===== config.mk =====
export PLATFORM = asap7
export DESIGN_NAME = sram_arbiter
export DESIGN_NICKNAME = d
export VERILOG_FILES = /design/src/rtl/sram_arbiter.sv
export SDC_FILE = /design/constraint.sdc
export NUM_CORES = 1
export LEC_CHECK = 0
export BUFFER_PORTS_ARGS = -buffer_cell BUFx4_ASAP7_75t_R
export CORE_ASPECT_RATIO = 1.4
export CORE_UTILIZATION = 30
export CORNER = BC
export CTS_BUF_LIST = BUFx8_ASAP7_75t_R
export DETAILED_ROUTE_END_ITERATION = 10
export MAX_ROUTING_LAYER = M5
export REMOVE_ABC_BUFFERS = 1
export SLEW_MARGIN = 0
export SYNTH_ARGS = -nofsm -noshare
export SYNTH_HDL_FRONTEND = slang
export SYNTH_SLANG_ARGS = --single-unit

===== constraint.sdc =====
# times in ps, capacitances in fF
create_clock -name clock -period 211 [get_ports clock]
set_clock_uncertainty 5 [all_clocks]
set_input_delay 10.55 -clock clock [delete_from_list [all_inputs] [get_ports clock]]
set_output_delay 10.55 -clock clock [all_outputs]
set_load 0.5 [all_outputs]

===== src/rtl/sram_arbiter.sv =====
// rtl/sram_arbiter.sv - two-port arbiter in front of one pipelined SRAM controller
// Optional: define SRAM_ARB_FIXED_PRIO_EN for fixed priority (port 0 over port 1) in IDLE.
module sram_arbiter #(
    parameter int ADDR_WIDTH   = 3,
    parameter int DATA_WIDTH   = 32,
    parameter int READ_LATENCY = 2
) (
    input  logic                  clock,
    input  logic                  reset,
    input  logic                  req0,
    input  logic                  req1,
    input  logic                  lock0,
    input  logic                  lock1,
    input  logic                  rw0,
    input  logic                  rw1,
    input  logic [ADDR_WIDTH-1:0] addr0,
    input  logic [ADDR_WIDTH-1:0] addr1,
    input  logic [DATA_WIDTH-1:0] wdata0,
    input  logic [DATA_WIDTH-1:0] wdata1,
    output logic                  gnt0,
    output logic                  gnt1,
    output logic                  rvalid0,
    output logic                  rvalid1,
    output logic [DATA_WIDTH-1:0] rdata0,
    output logic [DATA_WIDTH-1:0] rdata1,
    output logic                  memctrl_enable,
    output logic                  memctrl_rw,
    output logic [ADDR_WIDTH-1:0] memctrl_addr,
    output logic [DATA_WIDTH-1:0] memctrl_write_data,
    input  logic                  dat_ready,
    input  logic [DATA_WIDTH-1:0] memctrl_out_data,
    output logic                  arb_err
);

    typedef enum logic [1:0] {
        ST_IDLE = 2'd0,
        ST_OWN0 = 2'd1,
        ST_OWN1 = 2'd2
    } state_t;

    state_t                  r_state;
    state_t                  w_state_nxt;
    logic                    w_gnt0;
    logic                    w_gnt1;
    logic                    w_prefer0;
    logic [READ_LATENCY-1:0] r_tag_rd;
    logic [READ_LATENCY-1:0] r_tag_port;
    logic                    w_push_rd;
    logic                    w_tail_rd;
    logic                    w_tail_port;
    logic                    w_rsp0;
    logic                    w_rsp1;
    logic                    r_rvalid0;
    logic                    r_rvalid1;
    logic [DATA_WIDTH-1:0]   r_rdata0;
    logic [DATA_WIDTH-1:0]   r_rdata1;
    logic                    r_arb_err;

`ifdef SRAM_ARB_FIXED_PRIO_EN
    assign w_prefer0 = 1'b1;
`else
    logic r_rr_last;

    // Tie goes to whichever port was not granted most recently.
    assign w_prefer0 = r_rr_last;

    always_ff @(posedge clock or negedge reset) begin
        if (!reset) begin
            r_rr_last <= 1'b1;
        end else if (w_gnt0 || w_gnt1) begin
            r_rr_last <= w_gnt1;
        end
    end
`endif

    always_ff @(posedge clock or negedge reset) begin
        if (!reset) begin
            r_state <= ST_IDLE;
        end else begin
            r_state <= w_state_nxt;
        end
    end

    always_comb begin
        w_gnt0      = 1'b0;
        w_gnt1      = 1'b0;
        w_state_nxt = r_state;
        case (r_state)
            ST_IDLE: begin
                if (req0 && req1) begin
                    w_gnt0 = w_prefer0;
                    w_gnt1 = !w_prefer0;
                end else begin
                    w_gnt0 = req0;
                    w_gnt1 = req1;
                end
                if (w_gnt0 && lock0) begin
                    w_state_nxt = ST_OWN0;
                end else if (w_gnt1 && lock1) begin
                    w_state_nxt = ST_OWN1;
                end
            end
            ST_OWN0: begin
                w_gnt0 = req0;
                if (!req0 || !lock0) begin
                    w_state_nxt = ST_IDLE;
                end
            end
            ST_OWN1: begin
                w_gnt1 = req1;
                if (!req1 || !lock1) begin
                    w_state_nxt = ST_IDLE;
                end
            end
            default: begin
                w_state_nxt = ST_IDLE;
            end
        endcase
        // Reset forces the combinational grant path low within the same cycle.
        if (!reset) begin
            w_gnt0 = 1'b0;
            w_gnt1 = 1'b0;
        end
    end

    assign gnt0               = w_gnt0;
    assign gnt1               = w_gnt1;
    assign memctrl_enable     = w_gnt0 | w_gnt1;
    assign memctrl_rw         = w_gnt0 ? rw0 : (w_gnt1 ? rw1 : 1'b0);
    assign memctrl_addr       = w_gnt0 ? addr0 : (w_gnt1 ? addr1 : '0);
    assign memctrl_write_data = w_gnt0 ? wdata0 : (w_gnt1 ? wdata1 : '0);

    assign w_push_rd   = memctrl_enable & !memctrl_rw;
    assign w_tail_rd   = r_tag_rd[READ_LATENCY-1];
    assign w_tail_port = r_tag_port[READ_LATENCY-1];
    assign w_rsp0      = dat_ready & w_tail_rd & !w_tail_port;
    assign w_rsp1      = dat_ready & w_tail_rd & w_tail_port;

    // One tag per cycle, bubbles included, so the tail lines up with dat_ready.
    always_ff @(posedge clock or negedge reset) begin
        if (!reset) begin
            r_tag_rd   <= '0;
            r_tag_port <= '0;
        end else begin
            r_tag_rd[0]   <= w_push_rd;
            r_tag_port[0] <= w_gnt1;
            for (int i = 1; i < READ_LATENCY; i++) begin
                r_tag_rd[i]   <= r_tag_rd[i-1];
                r_tag_port[i] <= r_tag_port[i-1];
            end
        end
    end

    always_ff @(posedge clock or negedge reset) begin
        if (!reset) begin
            r_rvalid0 <= 1'b0;
            r_rvalid1 <= 1'b0;
            r_rdata0  <= '0;
            r_rdata1  <= '0;
            r_arb_err <= 1'b0;
        end else begin
            r_rvalid0 <= w_rsp0;
            r_rvalid1 <= w_rsp1;
            if (w_rsp0) begin
                r_rdata0 <= memctrl_out_data;
            end
            if (w_rsp1) begin
                r_rdata1 <= memctrl_out_data;
            end
            if (dat_ready && !w_tail_rd) begin
                r_arb_err <= 1'b1;
            end
        end
    end

    assign rvalid0 = r_rvalid0;
    assign rvalid1 = r_rvalid1;
    assign rdata0  = r_rdata0;
    assign rdata1  = r_rdata1;
    assign arb_err = r_arb_err;

endmodule


===== asap7_excerpts/config.mk =====
# Some lines of asap7/config.mk
# The design's config.mk overrides what is set with ?=.
export DONT_USE_CELLS          = *x1p*_ASAP7* *xp*_ASAP7*
export DONT_USE_CELLS          += SDF* ICG*
export IO_PLACER_H             ?= M4
export IO_PLACER_V             ?= M5
export MIN_ROUTING_LAYER       ?= M2
export MIN_CLK_ROUTING_LAYER   ?= M4
export MAX_ROUTING_LAYER       ?= M7

===== asap7_excerpts/tech.lef =====
# Some lines of asap7/lef/asap7_tech_1x_201209.lef
LAYER M1
  TYPE ROUTING ;
  DIRECTION VERTICAL ;
  PITCH 0.036 ;
  WIDTH 0.018 ;
END M1
LAYER M2
  TYPE ROUTING ;
  DIRECTION HORIZONTAL ;
  WIDTH 0.018 ;
  PITCH 0.045 0.036 ;
END M2
LAYER M3
  TYPE ROUTING ;
  DIRECTION VERTICAL ;
  PITCH 0.036 ;
  WIDTH 0.018 ;
END M3
LAYER M4
  TYPE ROUTING ;
  DIRECTION HORIZONTAL ;
  PITCH 0.048 ;
  WIDTH 0.024 ;
END M4
LAYER M5
  TYPE ROUTING ;
  DIRECTION VERTICAL ;
  PITCH 0.048 ;
  WIDTH 0.024 ;
END M5
LAYER M6
  TYPE ROUTING ;
  DIRECTION HORIZONTAL ;
  PITCH 0.064 ;
  WIDTH 0.032 ;
END M6
LAYER M7
  TYPE ROUTING ;
  DIRECTION VERTICAL ;
  PITCH 0.064 ;
  WIDTH 0.032 ;
  TYPE ROUTING ;
  DIRECTION VERTICAL ;
END M7
# Some lines of asap7/lef/asap7sc7p5t_28_R_1x_220121a.lef
SITE asap7sc7p5t
  CLASS CORE ;
  SIZE 0.054 BY 0.270 ;
END asap7sc7p5t

===== asap7_excerpts/setRC.tcl =====
# Some lines of asap7/setRC.tcl
# kohm/um and fF/um, for estimates until the routed wires are extracted.
set_layer_rc -layer M2 -resistance 4.62311E-02 -capacitance 1.84542E-01
set_layer_rc -layer M3 -resistance 3.63251E-02 -capacitance 1.53955E-01
set_layer_rc -layer M4 -resistance 2.03083E-02 -capacitance 1.89434E-01
set_layer_rc -layer M5 -resistance 1.93005E-02 -capacitance 1.71593E-01
set_layer_rc -layer M6 -resistance 1.18619E-02 -capacitance 1.76146E-01
set_layer_rc -layer M7 -resistance 1.25311E-02 -capacitance 1.47030E-01
set_wire_rc -signal -resistance 3.23151E-02 -capacitance 1.73323E-01
set_wire_rc -clock -resistance 5.13971E-02 -capacitance 1.44549E-01

===== asap7_excerpts/cells.lib =====
/* An excerpt, not the whole library; the values are those that the flow read. Cells: for some kinds
   of gate, the type with the most total area after synthesis (run 1). It also covers part of the
   worst setup path after layout (run 1). Some of that path's arcs have their delay table, with only
   the index points near the path's slews and loads. Of an arc's conditions, only those that set its
   delay on the path are kept. Units and nominal conditions, the same in each file, are given once.
   Other cells, attributes and tables are omitted. */
/* asap7/lib/NLDM/asap7sc7p5t_AO_RVT_FF_nldm_211120.lib.gz */
library (asap7sc7p5t_AO_RVT_FF_nldm_211120) {
  delay_model : table_lookup;
  capacitive_load_unit (1,ff);
  leakage_power_unit : "1pW";
  time_unit : "1ps";
  voltage_unit : "1V";
  nom_temperature : 0;
  nom_voltage : 0.77;
  operating_conditions (PVT_0P77V_0C) {
    process : 1;
    temperature : 0;
    voltage : 0.77;
  }
  lu_table_template (delay_template_7x7_x1) {
    variable_1 : input_net_transition;
    variable_2 : total_output_net_capacitance;
  }
  cell (AO22x1_ASAP7_75t_R) {
    area : 0.13122;
    leakage_power () {
      value : 71.8776;
    }
    pin (Y) {
      direction : output;
      function : "(A1 * A2) + (B1 * B2)";
      max_capacitance : 46.08;
      timing () {
        related_pin : "A2";
        timing_sense : positive_unate;
        timing_type : combinational;
        when : "(A1 * !B1 * !B2)";
        cell_rise (delay_template_7x7_x1) {
          index_1 ("10, 20, 40");
          index_2 ("0.72, 1.44, 2.88");
          values ( \
            "17.4207, 19.8389, 24.0834", \
            "20.3107, 22.7247, 26.9399", \
            "24.499, 26.935, 31.2176" \
          );
        }
      }
    }
    pin (A1) {
      direction : input;
      capacitance : 0.415121;
    }
    pin (A2) {
      direction : input;
      capacitance : 0.451093;
    }
    pin (B1) {
      direction : input;
      capacitance : 0.439486;
    }
    pin (B2) {
      direction : input;
      capacitance : 0.466129;
    }
  }
}
/* asap7/lib/NLDM/asap7sc7p5t_INVBUF_RVT_FF_nldm_220122.lib.gz */
library (asap7sc7p5t_INVBUF_RVT_FF_nldm_211120) {
  lu_table_template (delay_template_7x7_x1) {
    variable_1 : input_net_transition;
    variable_2 : total_output_net_capacitance;
  }
  cell (BUFx4_ASAP7_75t_R) {
    area : 0.10206;
    pin (Y) {
      direction : output;
      function : "A";
      max_capacitance : 184.32;
      timing () {
        related_pin : "A";
        timing_sense : positive_unate;
        timing_type : combinational;
        cell_rise (delay_template_7x7_x1) {
          index_1 ("5, 10, 20");
          index_2 ("2.88, 5.76, 11.52");
          values ( \
            "17.9418, 20.6091, 25.1072", \
            "19.4929, 22.2241, 26.7628", \
            "22.6094, 25.2545, 29.7397" \
          );
        }
      }
    }
    pin (A) {
      direction : input;
      capacitance : 0.581966;
    }
  }
}
/* asap7/lib/NLDM/asap7sc7p5t_OA_RVT_FF_nldm_211120.lib.gz */
library (asap7sc7p5t_OA_RVT_FF_nldm_211120) {
  cell (OA21x2_ASAP7_75t_R) {
    area : 0.10206;
    leakage_power () {
      value : 118.393;
    }
    pin (Y) {
      direction : output;
      function : "(A1 * B) + (A2 * B)";
      max_capacitance : 92.16;
    }
    pin (A1) {
      direction : input;
      capacitance : 0.618357;
    }
    pin (A2) {
      direction : input;
      capacitance : 0.64849;
    }
    pin (B) {
      direction : input;
      capacitance : 0.636321;
    }
  }
}
/* asap7/lib/NLDM/asap7sc7p5t_SIMPLE_RVT_FF_nldm_211120.lib.gz */
library (asap7sc7p5t_SIMPLE_RVT_FF_nldm_250407) {
  lu_table_template (delay_template_7x7) {
    variable_1 : input_net_transition;
    variable_2 : total_output_net_capacitance;
  }
  cell (AND3x4_ASAP7_75t_R) {
    area : 0.20412;
    pin (Y) {
      direction : output;
      function : "(A * B * C)";
      max_capacitance : 184.32;
      timing () {
        related_pin : "B";
        timing_sense : positive_unate;
        timing_type : combinational;
        cell_rise (delay_template_7x7) {
          index_1 ("20, 40");
          index_2 ("5.76, 11.52, 23.04");
          values ( \
            "26.4497, 31.3484, 39.8585", \
            "29.7602, 34.7476, 43.3401" \
          );
        }
      }
    }
    pin (A) {
      direction : input;
      capacitance : 1.08526;
    }
    pin (B) {
      direction : input;
      capacitance : 1.04071;
    }
    pin (C) {
      direction : input;
      capacitance : 1.07619;
    }
  }
  cell (AND4x1_ASAP7_75t_R) {
    area : 0.10206;
    cell_leakage_power : 60.849;
    leakage_power () {
      value : 60.849;
    }
    pin (Y) {
      direction : output;
      function : "(A * B * C * D)";
      max_capacitance : 46.08;
    }
    pin (A) {
      direction : input;
      capacitance : 0.65759;
    }
    pin (B) {
      direction : input;
      capacitance : 0.613859;
    }
    pin (C) {
      direction : input;
      capacitance : 0.612111;
    }
    pin (D) {
      direction : input;
      capacitance : 0.630056;
    }
  }
  cell (NAND3x2_ASAP7_75t_R) {
    area : 0.2916;
    pin (Y) {
      direction : output;
      function : "(!A) + (!B) + (!C)";
      max_capacitance : 92.16;
      timing () {
        related_pin : "C";
        timing_sense : negative_unate;
        timing_type : combinational;
        cell_rise (delay_template_7x7) {
          index_1 ("5, 10, 20");
          index_2 ("5.76, 11.52, 23.04");
          values ( \
            "17.181, 25.0695, 40.6003", \
            "18.8369, 26.7509, 42.2988", \
            "22.2731, 30.2018, 45.773" \
          );
        }
      }
    }
    pin (A) {
      direction : input;
      capacitance : 2.8911;
    }
    pin (B) {
      direction : input;
      capacitance : 2.82094;
    }
    pin (C) {
      direction : input;
      capacitance : 2.6173;
    }
  }
}
/* asap7/lib/NLDM/asap7sc7p5t_SEQ_RVT_FF_nldm_220123.lib */
library (asap7sc7p5t_SEQ_RVT_FF_nldm_220123) {
  lu_table_template (delay_template_7x7) {
    variable_1 : input_net_transition;
    variable_2 : total_output_net_capacitance;
  }
  cell (DFFASRHQNx1_ASAP7_75t_R) {
    area : 0.37908;
    leakage_power () {
      value : 190.671;
    }
    pin (QN) {
      direction : output;
      function : "IQN";
      max_capacitance : 46.08;
      timing () {
        related_pin : "CLK";
        timing_sense : non_unate;
        timing_type : rising_edge;
        cell_fall (delay_template_7x7) {
          index_1 ("10, 20");
          index_2 ("1.44, 2.88");
          values ( \
            "41.9779, 48.2945", \
            "44.7739, 51.0991" \
          );
        }
      }
    }
    pin (CLK) {
      direction : input;
      capacitance : 0.503152;
    }
    pin (D) {
      direction : input;
      capacitance : 0.623429;
    }
    pin (RESETN) {
      direction : input;
      capacitance : 0.802909;
    }
    pin (SETN) {
      direction : input;
      capacitance : 1.16446;
    }
    ff (IQN,IQNN) {
      clear : "!SETN";
      clocked_on : "CLK";
      next_state : "!D";
      preset : "!RESETN";
    }
  }
}

Word-level counts from Yosys, hierarchy flattened
Index checks and enable logic that the tools add are counted.
{"block": "classes", "n_eq_ne": 5, "mux": 19, "n_bitwise": 5, "n_reduce_logical": 17}
{"operator": "$mux 32", "count": 2}
{"operator": "$logic_not 1->1", "count": 8}
{"operator": "$mux 1", "count": 8}
{"operator": "$mux 2", "count": 4}
{"operator": "$mux 3", "count": 2}
{"operator": "$pmux 2 s3", "count": 1}
{"operator": "$and 1x1->1", "count": 4}
{"operator": "$logic_and 1x1->1", "count": 4}
{"operator": "$ne 2x2->1 const B", "count": 2}
{"operator": "$pmux 1 s2", "count": 2}
{"operator": "$logic_or 1x1->1", "count": 3}
{"operator": "$ne 3x3->1 const B", "count": 1}
{"operator": "$reduce_and 3->1", "count": 1}
{"operator": "$eq 2x1->1 const B", "count": 1}
{"operator": "$eq 2x2->1 const B", "count": 1}
{"operator": "$logic_not 2->1", "count": 1}
{"operator": "$or 1x1->1", "count": 1}
{"block": "totals", "regBits": 74, "in_bits": 111, "elab_cells": 55}

Logic depth before layout (Yosys ltp)
Gate-level depths: netlist (run 1).
{"block": "depth", "depth_word": 9, "mapped_depth": 5, "mapped_depth_nobuf": 3}

Least setup slack after synthesis (run 1)
No wires, ideal clock.
{"block": "synth_path", "kind": "register to output", "from": "register r_state[0]", "to": "output port memctrl_write_data[24]", "t_arrival_ps": 137.9, "setup_slack_ps": 57.6, "stages_incl_launch_ff": 6, "path_buffers": 2, "path_cell_list": "DFFASRHQNx1 -> AND2x4 -> OA211x2 -> BUFx6f -> BUFx12f -> AO22x2"}
{"block": "synth_between", "elab_chain_cells": 5, "elab_cells_between_ends": 9}
{"item": "start, declared", "line_no": "41", "rtl": "state_t r_state;"}
{"item": "start signal, assigned", "line_no": "80", "rtl": "r_state <= w_state_nxt;"}
{"item": "$eq 2x2->1 or $logic_not 2->1 (tied branches)", "line_no": "88", "rtl": "case (r_state)"}
{"item": "$pmux 1 s2 *", "line_no": "88"}
{"item": "$mux 1 *", "line_no": "120", "rtl": "if (!reset) begin"}
{"item": "named net gnt1", "line_no": "21", "rtl": "output logic gnt1,"}
{"item": "$mux 32 * (2 in a row)", "line_no": "131", "rtl": "assign memctrl_write_data = w_gnt0 ? wdata0 : (w_gnt1 ? wdata1 : '0);"}
{"item": "end, declared", "line_no": "29", "rtl": "output logic [DATA_WIDTH-1:0] memctrl_write_data,"}
Mark *: on every way through the listed nets, which the timed path passes. The rest lies on a longest branch.

Worst setup path in the final report (run 1)
{"block": "layout_path", "from": "register r_state[0]", "to": "output port memctrl_write_data[12]"}
{"block": "layout_between", "elab_chain_cells": 5, "elab_cells_between_ends": 9}
{"item": "$eq 2x2->1 or $logic_not 2->1 (tied branches)", "line_no": "88"}
{"item": "$pmux 1 s2", "line_no": "88"}
{"item": "$mux 1", "line_no": "120"}
{"item": "$mux 32", "line_no": "131"}
{"item": "$mux 32 *", "line_no": "131"}
Mark *: on every way between the ends. The rest lies on a longest branch, timed or not.

The excerpt's cells in the synthesized netlist (run 1)
{"lib_cell": "DFFASRHQNx1", "count": 74, "total_area_um2": 28.052}
{"lib_cell": "AO22x1", "count": 29, "total_area_um2": 3.805}
{"lib_cell": "AND4x1", "count": 32, "total_area_um2": 3.266}
{"lib_cell": "OA21x2", "count": 32, "total_area_um2": 3.266}
{"lib_cell": "AND3x4", "count": 2, "total_area_um2": 0.408}
{"lib_cell": "types not in the excerpt (22)", "count": 194, "total_area_um2": 14.930}
{"lib_cell": "total", "count": 363, "total_area_um2": 53.727}

Cell delays on the worst setup path of the routed design (run 1)
With extracted wires. A load is pins plus wire; the timer also models wire resistance, so a delay can differ from the table's value at that load.
{"block": "layout_path_start", "kind": "register to output", "launch_clock_arrival_ps": 40.3}
{"lib_cell": "DFFASRHQNx1", "arc": "CLK -> QN", "edges": "rise -> fall", "input_wire_delay_ps": 0.0, "in_slew_ps": 12.1, "fanout": 2, "load_fF": 2.12, "cell_delay_ps": 45.5, "t_out_ps": 85.8}
{"lib_cell": "BUFx3", "arc": "A -> Y", "edges": "fall -> fall", "input_wire_delay_ps": 0.2, "in_slew_ps": 23.4, "fanout": 1, "load_fF": 2.57, "cell_delay_ps": 18.8, "t_out_ps": 104.8}
{"lib_cell": "NAND3x2", "arc": "C -> Y", "edges": "fall -> rise", "input_wire_delay_ps": 0.2, "in_slew_ps": 8.3, "fanout": 6, "load_fF": 6.91, "cell_delay_ps": 19.6, "t_out_ps": 124.6}
{"lib_cell": "AND3x4", "arc": "B -> Y", "edges": "rise -> rise", "input_wire_delay_ps": 0.4, "in_slew_ps": 31.1, "fanout": 10, "load_fF": 7.57, "cell_delay_ps": 28.8, "t_out_ps": 153.8}
{"lib_cell": "AO22x1", "arc": "A2 -> Y", "edges": "rise -> rise", "input_wire_delay_ps": 2.6, "in_slew_ps": 20.9, "fanout": 1, "load_fF": 0.86, "cell_delay_ps": 20.9, "t_out_ps": 177.4}
{"lib_cell": "BUFx4", "arc": "A -> Y", "edges": "rise -> rise", "input_wire_delay_ps": 0.1, "in_slew_ps": 9.8, "fanout": 1, "load_fF": 0.82, "cell_delay_ps": 17.5, "t_out_ps": 195.0}
{"block": "layout_capture", "t_arrival_ps": 195.1, "required_ps": 195.4, "setup_slack_ps": 0.4}

==> metrics.txt, run 1 <==
Setup WS pre-CTS 16.85 ps; Synth top area share 0.5221; Ports 217; final wirelength 1709 um; crit path time final ~210 ps; Initial Util 0.3055; clock-pin slew on the worst setup and hold paths 12 ps; Critical R2R Launch r_tag_rd[1]$_DFF_PN0_; Crit Path Class reg2out; count leader, synth DFFASRHQNx1; Hold Path Depth 4; unrepaired setup endpoints after global routing yes; clk sinks 74; CP bufs+invs 2; crit-path max cell delay 45 ps; routed len/inst 2.105 um; CP max FO 10; post-DR vias/cell 6.129; via total after detailed routing around 5,000; status complete, no violations; fin. max-slew vios 0; Total GRT Usage 0.1142; Layout Utilization 0.4953; CP Capture Type primary output; share of cells above drive strength 1 0.4928; Synth area leaders DFFASRHQNx1 52%, AO22x1 7.1%, AND4x1 6.1%; CP arrival 195 ps; FF-to-FF End rdata0[22]$_DFFE_PN0P_; hold endpoint rdata0[16]$_DFFE_PN0P_; Synth Flop Type DFFASRHQNx1; Critical Path Start Type flip-flop; flops & latches, synth 74; Final Hold Vio Count 0; GRT Residual Overflow 0; DRC violations left 0; Hold Crit Class in2reg; Core Rows 58; Synth async-reset ratio 1.000; worst reg-to-reg path cell count 3; DIE HEIGHT 17.83 um; setup ws final 0.3952 ps; synth warn 1; Core Area 175.9 um2; family with the most delay on the worst path simple AND/OR/NAND/NOR gates; Die Wd 13.31 um; Final #Nets ~800; Clock Path Buffers 2; CTS root buf BUFx8; Final ANT Viol Nets 0; Mean Syn Cell Area 0.1480 um2; Worst IR Drop VDD 0.008876 V; synth cell count leaders 74 x DFFASRHQNx1, 72 x INVx1, 33 x AO21x1; TritonCTS buffer count 9; Netlist cell types 27; Antenna Cells 0; TritonRoute pass-1 iters 4; CP max-delay cell DFFASRHQNx1; area leader, netlist DFFASRHQNx1; maxcap violations 0; Final HPWL DP 1226 um; R2R Setup Slk 31 ps; port bufs 216; worst skew pair latency 40 ps; mapped cell area about 54 um2; Worst EP required 195 ps; vias in the first global route about 5,000; relative max-transition margin 0.6261; Worst Tran Pin Value ~120 ps; part of the cycle the worst path needs 0.9981; Worst setup startpoint r_state[0]$_DFFE_PN0P_; Synth Instances 363; # fillers just under 900; CTS H-tree depth 3; DP Area around 80 um2; static leakage between 40 and 50 nW; post-route worst hold slack 4.818 ps; Fmax between 4000 and 5000 MHz; final setup fails 0; startpoint of the worst hold path memctrl_out_data[16]; CTS tree done; Seq/Total Area, Yosys 0.5221; largest net degree at the start of global routing 78; post-route design area ~87 um2; RePlAce Congestion 0.7963; Initial DRC Count 48; P per Cell Area 22,360 nW/um2; synth-to-layout area growth 62.14%; CP Cell Sequence BUFx3 -> NAND3x2 -> AND3x4 -> AO22x1 -> BUFx4; die area 237.4 um2; global-route wire length before repair ~2600 um
[placed cells by master, fill, tap and decap left out]
cell type | netlist | final
INVx2 | 2 | 4
AO21x1 | 33 | 33
INVx5 | 0 | 1
DFFASRHQNx1 | 74 | 74
AND3x1 | 2 | 2
BUFx2 | 25 | 40
AND2x4 | 1 | 1
AND3x4 | 2 | 5
INVx4 | 0 | 1
OA211x2 | 2 | 6
AO22x1 | 29 | 29
INVx1 | 72 | 73
AND4x1 | 32 | 32
BUFx8 | 0 | 9
NAND2x1 | 1 | 1
INVx3 | 0 | 1
AO22x2 | 7 | 7
BUFx4 | 0 | 216
OR4x1 | 32 | 32
OA21x2 | 32 | 32
NAND3x2 | 0 | 1
BUFx3 | 5 | 13
AOI21x1 | 1 | 1
AOI221x1 | 1 | 1
BUFx6f | 2 | 3
OR2x2 | 1 | 1
TIEHIx1 | 1 | 74
OAI21x1 | 1 | 1
AND2x2 | 1 | 1
OR3x2 | 1 | 1
[what timing repair did]
item                                   4_1_cts  5_1_grt
hold buffers                                40        0
cloned                                       5        2
endpoints found under the hold margin       43        0
resized for setup                            1        4
setup endpoints to repair                   37       30
pin swaps                                    4        7
setup buffers                                2        7
[per-stage QoR]
stage	setup TNS [ps]	power (mW)	instances
3_3_place_gp	0	1.511	741
5_1_grt	-46.07	2.019	812
4_1_cts	0	1.951	803
6_report	0	1.948	812
3_5_place_dp	0	1.516	741
2_1_floorplan	-3733	1.061	402
[cell families after synthesis]
| group | Yosys count | share of synthesized area |
|---|---|---|
| other | 1 | 0.0008141 |
| AND/OR/NAND/NOR | 74 | 0.1449 |
| flip-flops | 74 | 0.5221 |
| AO/OA/AOI/OAI | 106 | 0.2168 |
| buffers and inverters | 108 | 0.1153 |
[final cells by class]
type / instances / area (um2) / area share
Sequential cell: 74 / 28.05 / 0.3220
Timing Repair Buffer: 272 / 26.54 / 0.3046
Multi-Input combinational cell: 187 / 20.65 / 0.2370
Tap cell: 116 / 3.383 / 0.03883
Inverter: 74 / 3.266 / 0.03749
Tie cell: 74 / 3.237 / 0.03715
Clock buffer: 9 / 1.575 / 0.01808
Clock inverter: 6 / 0.4228 / 0.004854
[where the power goes]
group          internal [mW]  switching (mW)
Sequential             0.682          0.0455
Combinational          0.519           0.298
Clock                  0.205           0.197
Total                   1.41           0.541
[state kept, by name, summed over array words and instances (netlist names)]
register / flops
r_tag_port: 2
rdata0: 32
rvalid1: 1
r_tag_rd: 2
r_state: 2
arb_err: 1
rvalid0: 1
r_rr_last: 1
rdata1: 32
[worst max-delay path by stage]
stage / endpoint / slack, ps / cells past startpoint
floorplan: rdata0[0]$_DFFE_PN0P_ / -62 / 3
global placement: memctrl_write_data[24] / 22 / 4
detailed placement: memctrl_write_data[12] / 17 / 4
CTS: memctrl_write_data[12] / 0.3 / 4
global route: memctrl_write_data[12] / -5 / 5
finish: memctrl_write_data[12] / 0.4 / 5
[routing by layer]
metal / track usage / wire [um]
M2: 0.1800 / 608
M3: 0.1796 / 836
M4: 0.04636 / 206
M5: 0.02351 / 58
M6: - / 0
M7: - / 0
[worst min-delay path, cell delays in order]
cell	delay, ps
BUFx2	10
BUFx4	17
AND4x1	12
AO21x1	12
Note: power is estimated with default switching activity, not from simulation.
==> inputs of run 2 (changes only) <==
--- a/config.mk
+++ b/config.mk
@@ -6,7 +6,6 @@
 export NUM_CORES = 1
 export LEC_CHECK = 0
 export BUFFER_PORTS_ARGS = -buffer_cell BUFx4_ASAP7_75t_R
-export CORE_ASPECT_RATIO = 1.4
 export CORE_UTILIZATION = 30
 export CORNER = BC
 export CTS_BUF_LIST = BUFx8_ASAP7_75t_R
==> metrics.txt, run 2 (synthesized netlist as in run 1, its figures left out) <==
status complete, no violations; part of the cycle the worst path needs 0.9774 (-0.02071); commonest non-fill, non-tap cell in the layout BUFx4; die area 236.6 um2 (-0.32%); Total GRT Usage 0.1124 (-0.001801); routed len/inst 2.104 um (about the same); global-route wire length before repair 2522 um (-4.4%); relative max-transition margin 0.5287 (-0.09733); Die Wd 15.38 um (+16%); P per Cell Area 23,080 nW/um2 (+3.3%); unrepaired setup endpoints after global routing yes; TritonCTS buffer count 9 (unchanged); crit-path max cell delay 48 ps (+2 ps); Worst IR Drop VDD 0.004734 V (-47%); share of total power in sequential cells 0.368 (-0.005); Initial Util 0.3045 (-0.0009849); DP Area 79.68 um2 (-0.58%); static leakage 42.89 nW (-1.7%); Worst Tran Pin Value 150.8 ps (+31.15 ps); Ports 217 (unchanged); TritonRoute pass-1 iters 4 (unchanged); vias in the first global route 4,901 (-2.2%); clk sinks 74 (unchanged); share of cells above drive strength 1 0.4855 (-0.007351); CP max-delay cell DFFASRHQNx1; maxcap violations 0 (unchanged); Psw 0.5387 mW (-0.42%); via total after detailed routing 4,919 (-1.2%); Hold Crit Class in2async; Clock Path Buffers 2 (unchanged); Core Rows 49 (-16%); DRC violations left 0 (unchanged); DIE HEIGHT 15.38 um (-14%); CP max FO 19 (+9); commonest non-fill, non-tap cells in the layout 216 x BUFx4, 74 x DFFASRHQNx1, 74 x TIEHIx1, 73 x INVx1, 40 x BUFx2; GRT Residual Overflow 0 (unchanged); Initial DRC Count 127 (+160%); final setup fails 0 (unchanged); CTS tree done; post-DR vias/cell 6.258 (+2.1%); CP Capture Type primary output; crit path time final 206.2 ps (-4.370 ps); final wirelength 1654 um (-3.2%); Layout Utilization 0.4856 (-0.009693); Antenna Cells 0 (unchanged); post-route design area 85.69 um2 (-1.6%); internal power 1.439 mW (+2.3%); Final HPWL DP 1194 um (-2.6%); family with the most delay on the worst path simple AND/OR/NAND/NOR gates; Comb power frac 0.407 (-0.013); largest net degree at the start of global routing 78 (unchanged); CP bufs+invs 1 (-1); port bufs 216 (unchanged); Worst EP required 195 ps (about the same); fin. max-slew vios 0 (unchanged); Switching Share 0.2723 (-0.005429); Critical Path Start Type flip-flop; CTS H-tree depth 3 (unchanged); clock-pin slew on the worst setup and hold paths 12 ps (about the same); RePlAce Congestion 0.7422 (-6.8%); post-layout power 1.978 mW (+1.6%); Fmax 4849 MHz (+2.1%); Final Hold Vio Count 0 (unchanged); Final #Nets 794 (-1.1%); synth-to-layout area growth 59.49%; Crit Path Class reg2out; CP arrival 191 ps (-4 ps); CTS root buf BUFx8; Clk pwr share 0.225 (+0.018); worst skew pair latency 40 ps (about the same); CP Cell Sequence NAND3x1 -> AND3x4 -> AO22x1 -> BUFx4; Core Area 176.5 um2 (+0.32%); Final ANT Viol Nets 0 (unchanged)
==> run 2: repair_timing <==
item	in CTS	in global routing
setup endpoints to repair	37	28
hold buffers	40	0
gates resized for setup	1	0
cloned	4	0
endpoints found under the hold margin	48	0
pin swaps	2	2
setup buffers	2	1
==> run 2: worst reg2reg max path, delay by kind of cell (launching register included) <==
| family | cells | stage delay, ps |
|---|---|---|
| flops | 1 | 55 |
| simple gates | 1 | 46 |
| compound gates | 1 | 31 |
| buf+inv | 1 | 28 |
==> run 2: path summary, 6_finish.rpt <==
path,cells past startpoint,to,from,slack [ps]
hold reg to reg,1,r_tag_port[1]$_DFF_PN0_,r_tag_port[0]$_DFF_PN0_,26
hold / removal,3,rdata1[3]$_DFFE_PN0P_,reset,1
setup reg to reg,3,rdata1[8]$_DFFE_PN0P_,r_tag_rd[1]$_DFF_PN0_,33
setup / recovery,4,memctrl_write_data[12],r_state[0]$_DFFE_PN0P_,5
min in group clock,3,r_state[1]$_DFFE_PN0P_,req0,3
max in group asynchronous,3,rdata0[18]$_DFFE_PN0P_,reset,148
==> run 2: area by class of cell <==
| type | instances | area (um2) |
|---|---|---|
| multi-input cells | 184 | 19.99 |
| repair buffers | 266 | 26.01 |
| clock buffers | 11 | 1.925 |
| inverters | 74 | 3.266 |
| well taps | 98 | 2.858 |
| fillers | 894 | 90.78 |
| clock inverters | 5 | 0.3499 |
| tie cells | 74 | 3.237 |
| flip-flops and latches | 74 | 28.05 |
==> run 2: layer usage <==
metal / global-route usage / up-vias / wire length (um)
M2: 0.1810 / 2608 / 610
M4: 0.05759 / 66 / 264
M5: 0.02834 / 0 / 66
M7: - / - / 0
M1: - / 1840 / -
M6: - / 0 / 0
M3: 0.1600 / 405 / 712
==> run 2: per-stage QoR <==
| step | TNS (ps) | hold WS, ps | worst slack (ps) | instances |
|---|---|---|---|---|
| 4_1_cts | 0 | 2.155 | 2.333 | 785 |
| 6_report | 0 | 1.005 | 4.766 | 786 |
| 3_3_place_gp | 0 | 22.36 | 23.05 | 723 |
| 3_5_place_dp | 0 | 22.40 | 19.84 | 723 |
| 5_1_grt | -2.416 | 2.330 | -0.8573 | 786 |
| 2_1_floorplan | -3733 | -20.24 | -62.24 | 402 |
==> run 2: power by group through the flow <==
stage                     logic (mW)  clock network, mW  registers (mW)
final                          0.805              0.445           0.729
after global placement         0.773                  0           0.739
after CTS                      0.810              0.453           0.729
after floorplan                0.313                  0           0.748
after global routing           0.844              0.468           0.735
after detailed placement       0.776                  0           0.741
==> inputs of run 3 (changes only) <==
--- a/config.mk
+++ b/config.mk
@@ -6,12 +6,14 @@
 export NUM_CORES = 1
 export LEC_CHECK = 0
 export BUFFER_PORTS_ARGS = -buffer_cell BUFx4_ASAP7_75t_R
+export CORE_MARGIN = 1
 export CORE_UTILIZATION = 30
 export CORNER = BC
 export CTS_BUF_LIST = BUFx8_ASAP7_75t_R
 export DETAILED_ROUTE_END_ITERATION = 10
 export MAX_ROUTING_LAYER = M5
 export REMOVE_ABC_BUFFERS = 1
+export SETUP_SLACK_MARGIN = 50.0
 export SLEW_MARGIN = 0
 export SYNTH_ARGS = -nofsm -noshare
 export SYNTH_HDL_FRONTEND = slang
==> metrics.txt, run 3 (synthesized netlist as in run 1, its figures left out) <==
maxcap violations 0 (unchanged); fin. max-slew vios 0 (unchanged); CTS tree done; DIE HEIGHT 15.38 um (unchanged); crit-path max cell delay 48 ps (about the same); Crit Path Class reg2out; TritonCTS buffer count 9 (unchanged); worst skew pair latency 40 ps (about the same); Core Rows 49 (unchanged); DRC violations left 0 (unchanged); Total GRT Usage 0.1151 (+0.002670); Final Hold Vio Count 0 (unchanged); CTS root buf BUFx8; post-layout power 2.004 mW (+1.3%); Final ANT Viol Nets 0 (unchanged); vias in the first global route 5,000 (+2.0%); Final HPWL DP 1194 um (unchanged); CP Capture Type primary output; CP max-delay cell DFFASRHQNx1; clock-pin slew on the worst setup and hold paths 12 ps (about the same); Worst IR Drop VDD 0.004739 V (about the same); part of the cycle the worst path needs 0.9739 (-0.003514); unrepaired setup endpoints after global routing yes; Fmax 4866 MHz (+0.36%); relative max-transition margin 0.4728 (-0.05596); largest net degree at the start of global routing 73 (-6.4%); via total after detailed routing 5,114 (+4.0%); final setup fails 0 (unchanged); Final #Nets 809 (+1.9%); final wirelength 1729 um (+4.5%); Die Wd 15.38 um (unchanged); worst reg-to-reg path cell count 4 (+1); setup ws final 5.507 ps (+0.7414 ps); clk sinks 74 (unchanged); die area 236.6 um2 (unchanged); synth-to-layout area growth 63.66%; P per Cell Area 22,790 nW/um2 (-1.3%); port bufs 216 (unchanged); Core Area 176.5 um2 (unchanged); Initial Util 0.3045 (unchanged); GRT Residual Overflow 0 (unchanged); CTS H-tree depth 3 (unchanged); Clock Path Buffers 2 (unchanged); commonest non-fill, non-tap cell in the layout BUFx4; commonest non-fill, non-tap cells in the layout 210 x BUFx4, 74 x DFFASRHQNx1, 74 x TIEHIx1, 73 x INVx1, 41 x BUFx2; Initial DRC Count 85 (-33%); RePlAce Congestion 0.7422 (unchanged); Worst Tran Pin Value 168.7 ps (+17.91 ps); routed len/inst 2.159 um (+2.6%); Worst EP required 195 ps (about the same); global-route wire length before repair 2580 um (+2.3%); post-DR vias/cell 6.385 (+2.0%); Ports 217 (unchanged); # fillers 902 (+0.89%); Setup WS pre-CTS 19.84 ps (unchanged); TritonRoute pass-1 iters 4 (unchanged); CP arrival 190 ps (about the same); crit path time final 205.5 ps (-0.7414 ps); Hold Crit Class in2async; Antenna Cells 0 (unchanged); status complete, no violations; CP max FO 9 (-10); Critical Path Start Type flip-flop; static leakage 45.23 nW (+5.5%); share of cells above drive strength 1 0.4993 (+0.01382); CP Cell Sequence NAND3x1 -> BUFx6f -> AND3x4 -> AO22x1 -> BUFx4
-- run 3: per-layer routing --
metal / wire length, um / global-route usage / up-vias
M7: 0 / - / -
M6: 0 / - / 0
M5: 65 / 0.02834 / 0
M4: 266 / 0.05776 / 64
M3: 756 / 0.1658 / 420
M2: 640 / 0.1846 / 2745
M1: - / - / 1885
-- run 3: power by group --
| group | internal, mW | switching (mW) |
|---|---|---|
| Combinational | 0.526 | 0.303 |
| Sequential | 0.682 | 0.0470 |
| Clock | 0.246 | 0.200 |
| Total | 1.45 | 0.550 |
-- run 3: area by class of cell --
type | instances | area (um2) | share of cell area
tap | 98 | 2.858 | 0.03250
sequential | 74 | 28.05 | 0.3190
multi-input combinational | 190 | 21.01 | 0.2389
inverter | 74 | 3.281 | 0.03731
clock inverter | 5 | 0.3499 | 0.003979
clock buffer | 11 | 1.925 | 0.02189
tie | 74 | 3.237 | 0.03681
timing repair buffer | 275 | 27.22 | 0.3096
-- run 3: critical path: cells and delay by family, from the launching register on --
kind,cells,cell delay (ps)
flip-flops,1,48
buffers and inverters,2,35
AO/OA/AOI/OAI,1,20
AND/OR/NAND/NOR,2,46
-- run 3: path summary, 6_finish.rpt --
kind | startpoint | to | slack, ps
setup / recovery | r_state[0]$_DFFE_PN0P_ | memctrl_write_data[23] | 6
hold / removal | reset | rdata0[19]$_DFFE_PN0P_ | 3
setup reg to reg | r_state[0]$_DFFE_PN0P_ | r_tag_rd[0]$_DFF_PN0_ | 53
hold reg to reg | r_tag_port[0]$_DFF_PN0_ | r_tag_port[1]$_DFF_PN0_ | 26
max in group asynchronous | reset | rdata0[20]$_DFFE_PN0P_ | 139
min in group clock | req0 | r_state[1]$_DFFE_PN0P_ | 3
-- run 3: timing repair --
action,4_1_cts,5_1_grt
gates cloned,7,4
setup endpoints to repair,95,74
hold buffers,41,0
endpoints found under the hold margin,41,0
gates resized for setup,16,5
setup buffers,8,2
pin swaps,8,4
-- run 3: metrics by stage --
| stage | cell area (um2) | hold WS [ps] | cells | utilization | setup TNS [ps] |
|---|---|---|---|---|---|
| 5_1_grt | 87.93 | 2.664 | 801 | 0.4983 | 0 |
| 4_1_cts | 86.97 | 0.1159 | 795 | 0.4929 | 0 |
| 2_1_floorplan | 53.99 | -20.24 | 402 | - | -3733 |
| 6_report | 87.93 | 3.189 | 801 | 0.4983 | 0 |
| 3_5_place_dp | 79.68 | 22.40 | 723 | 0.4515 | 0 |
| 3_3_place_gp | 79.68 | 22.36 | 723 | 0.4515 | 0 |
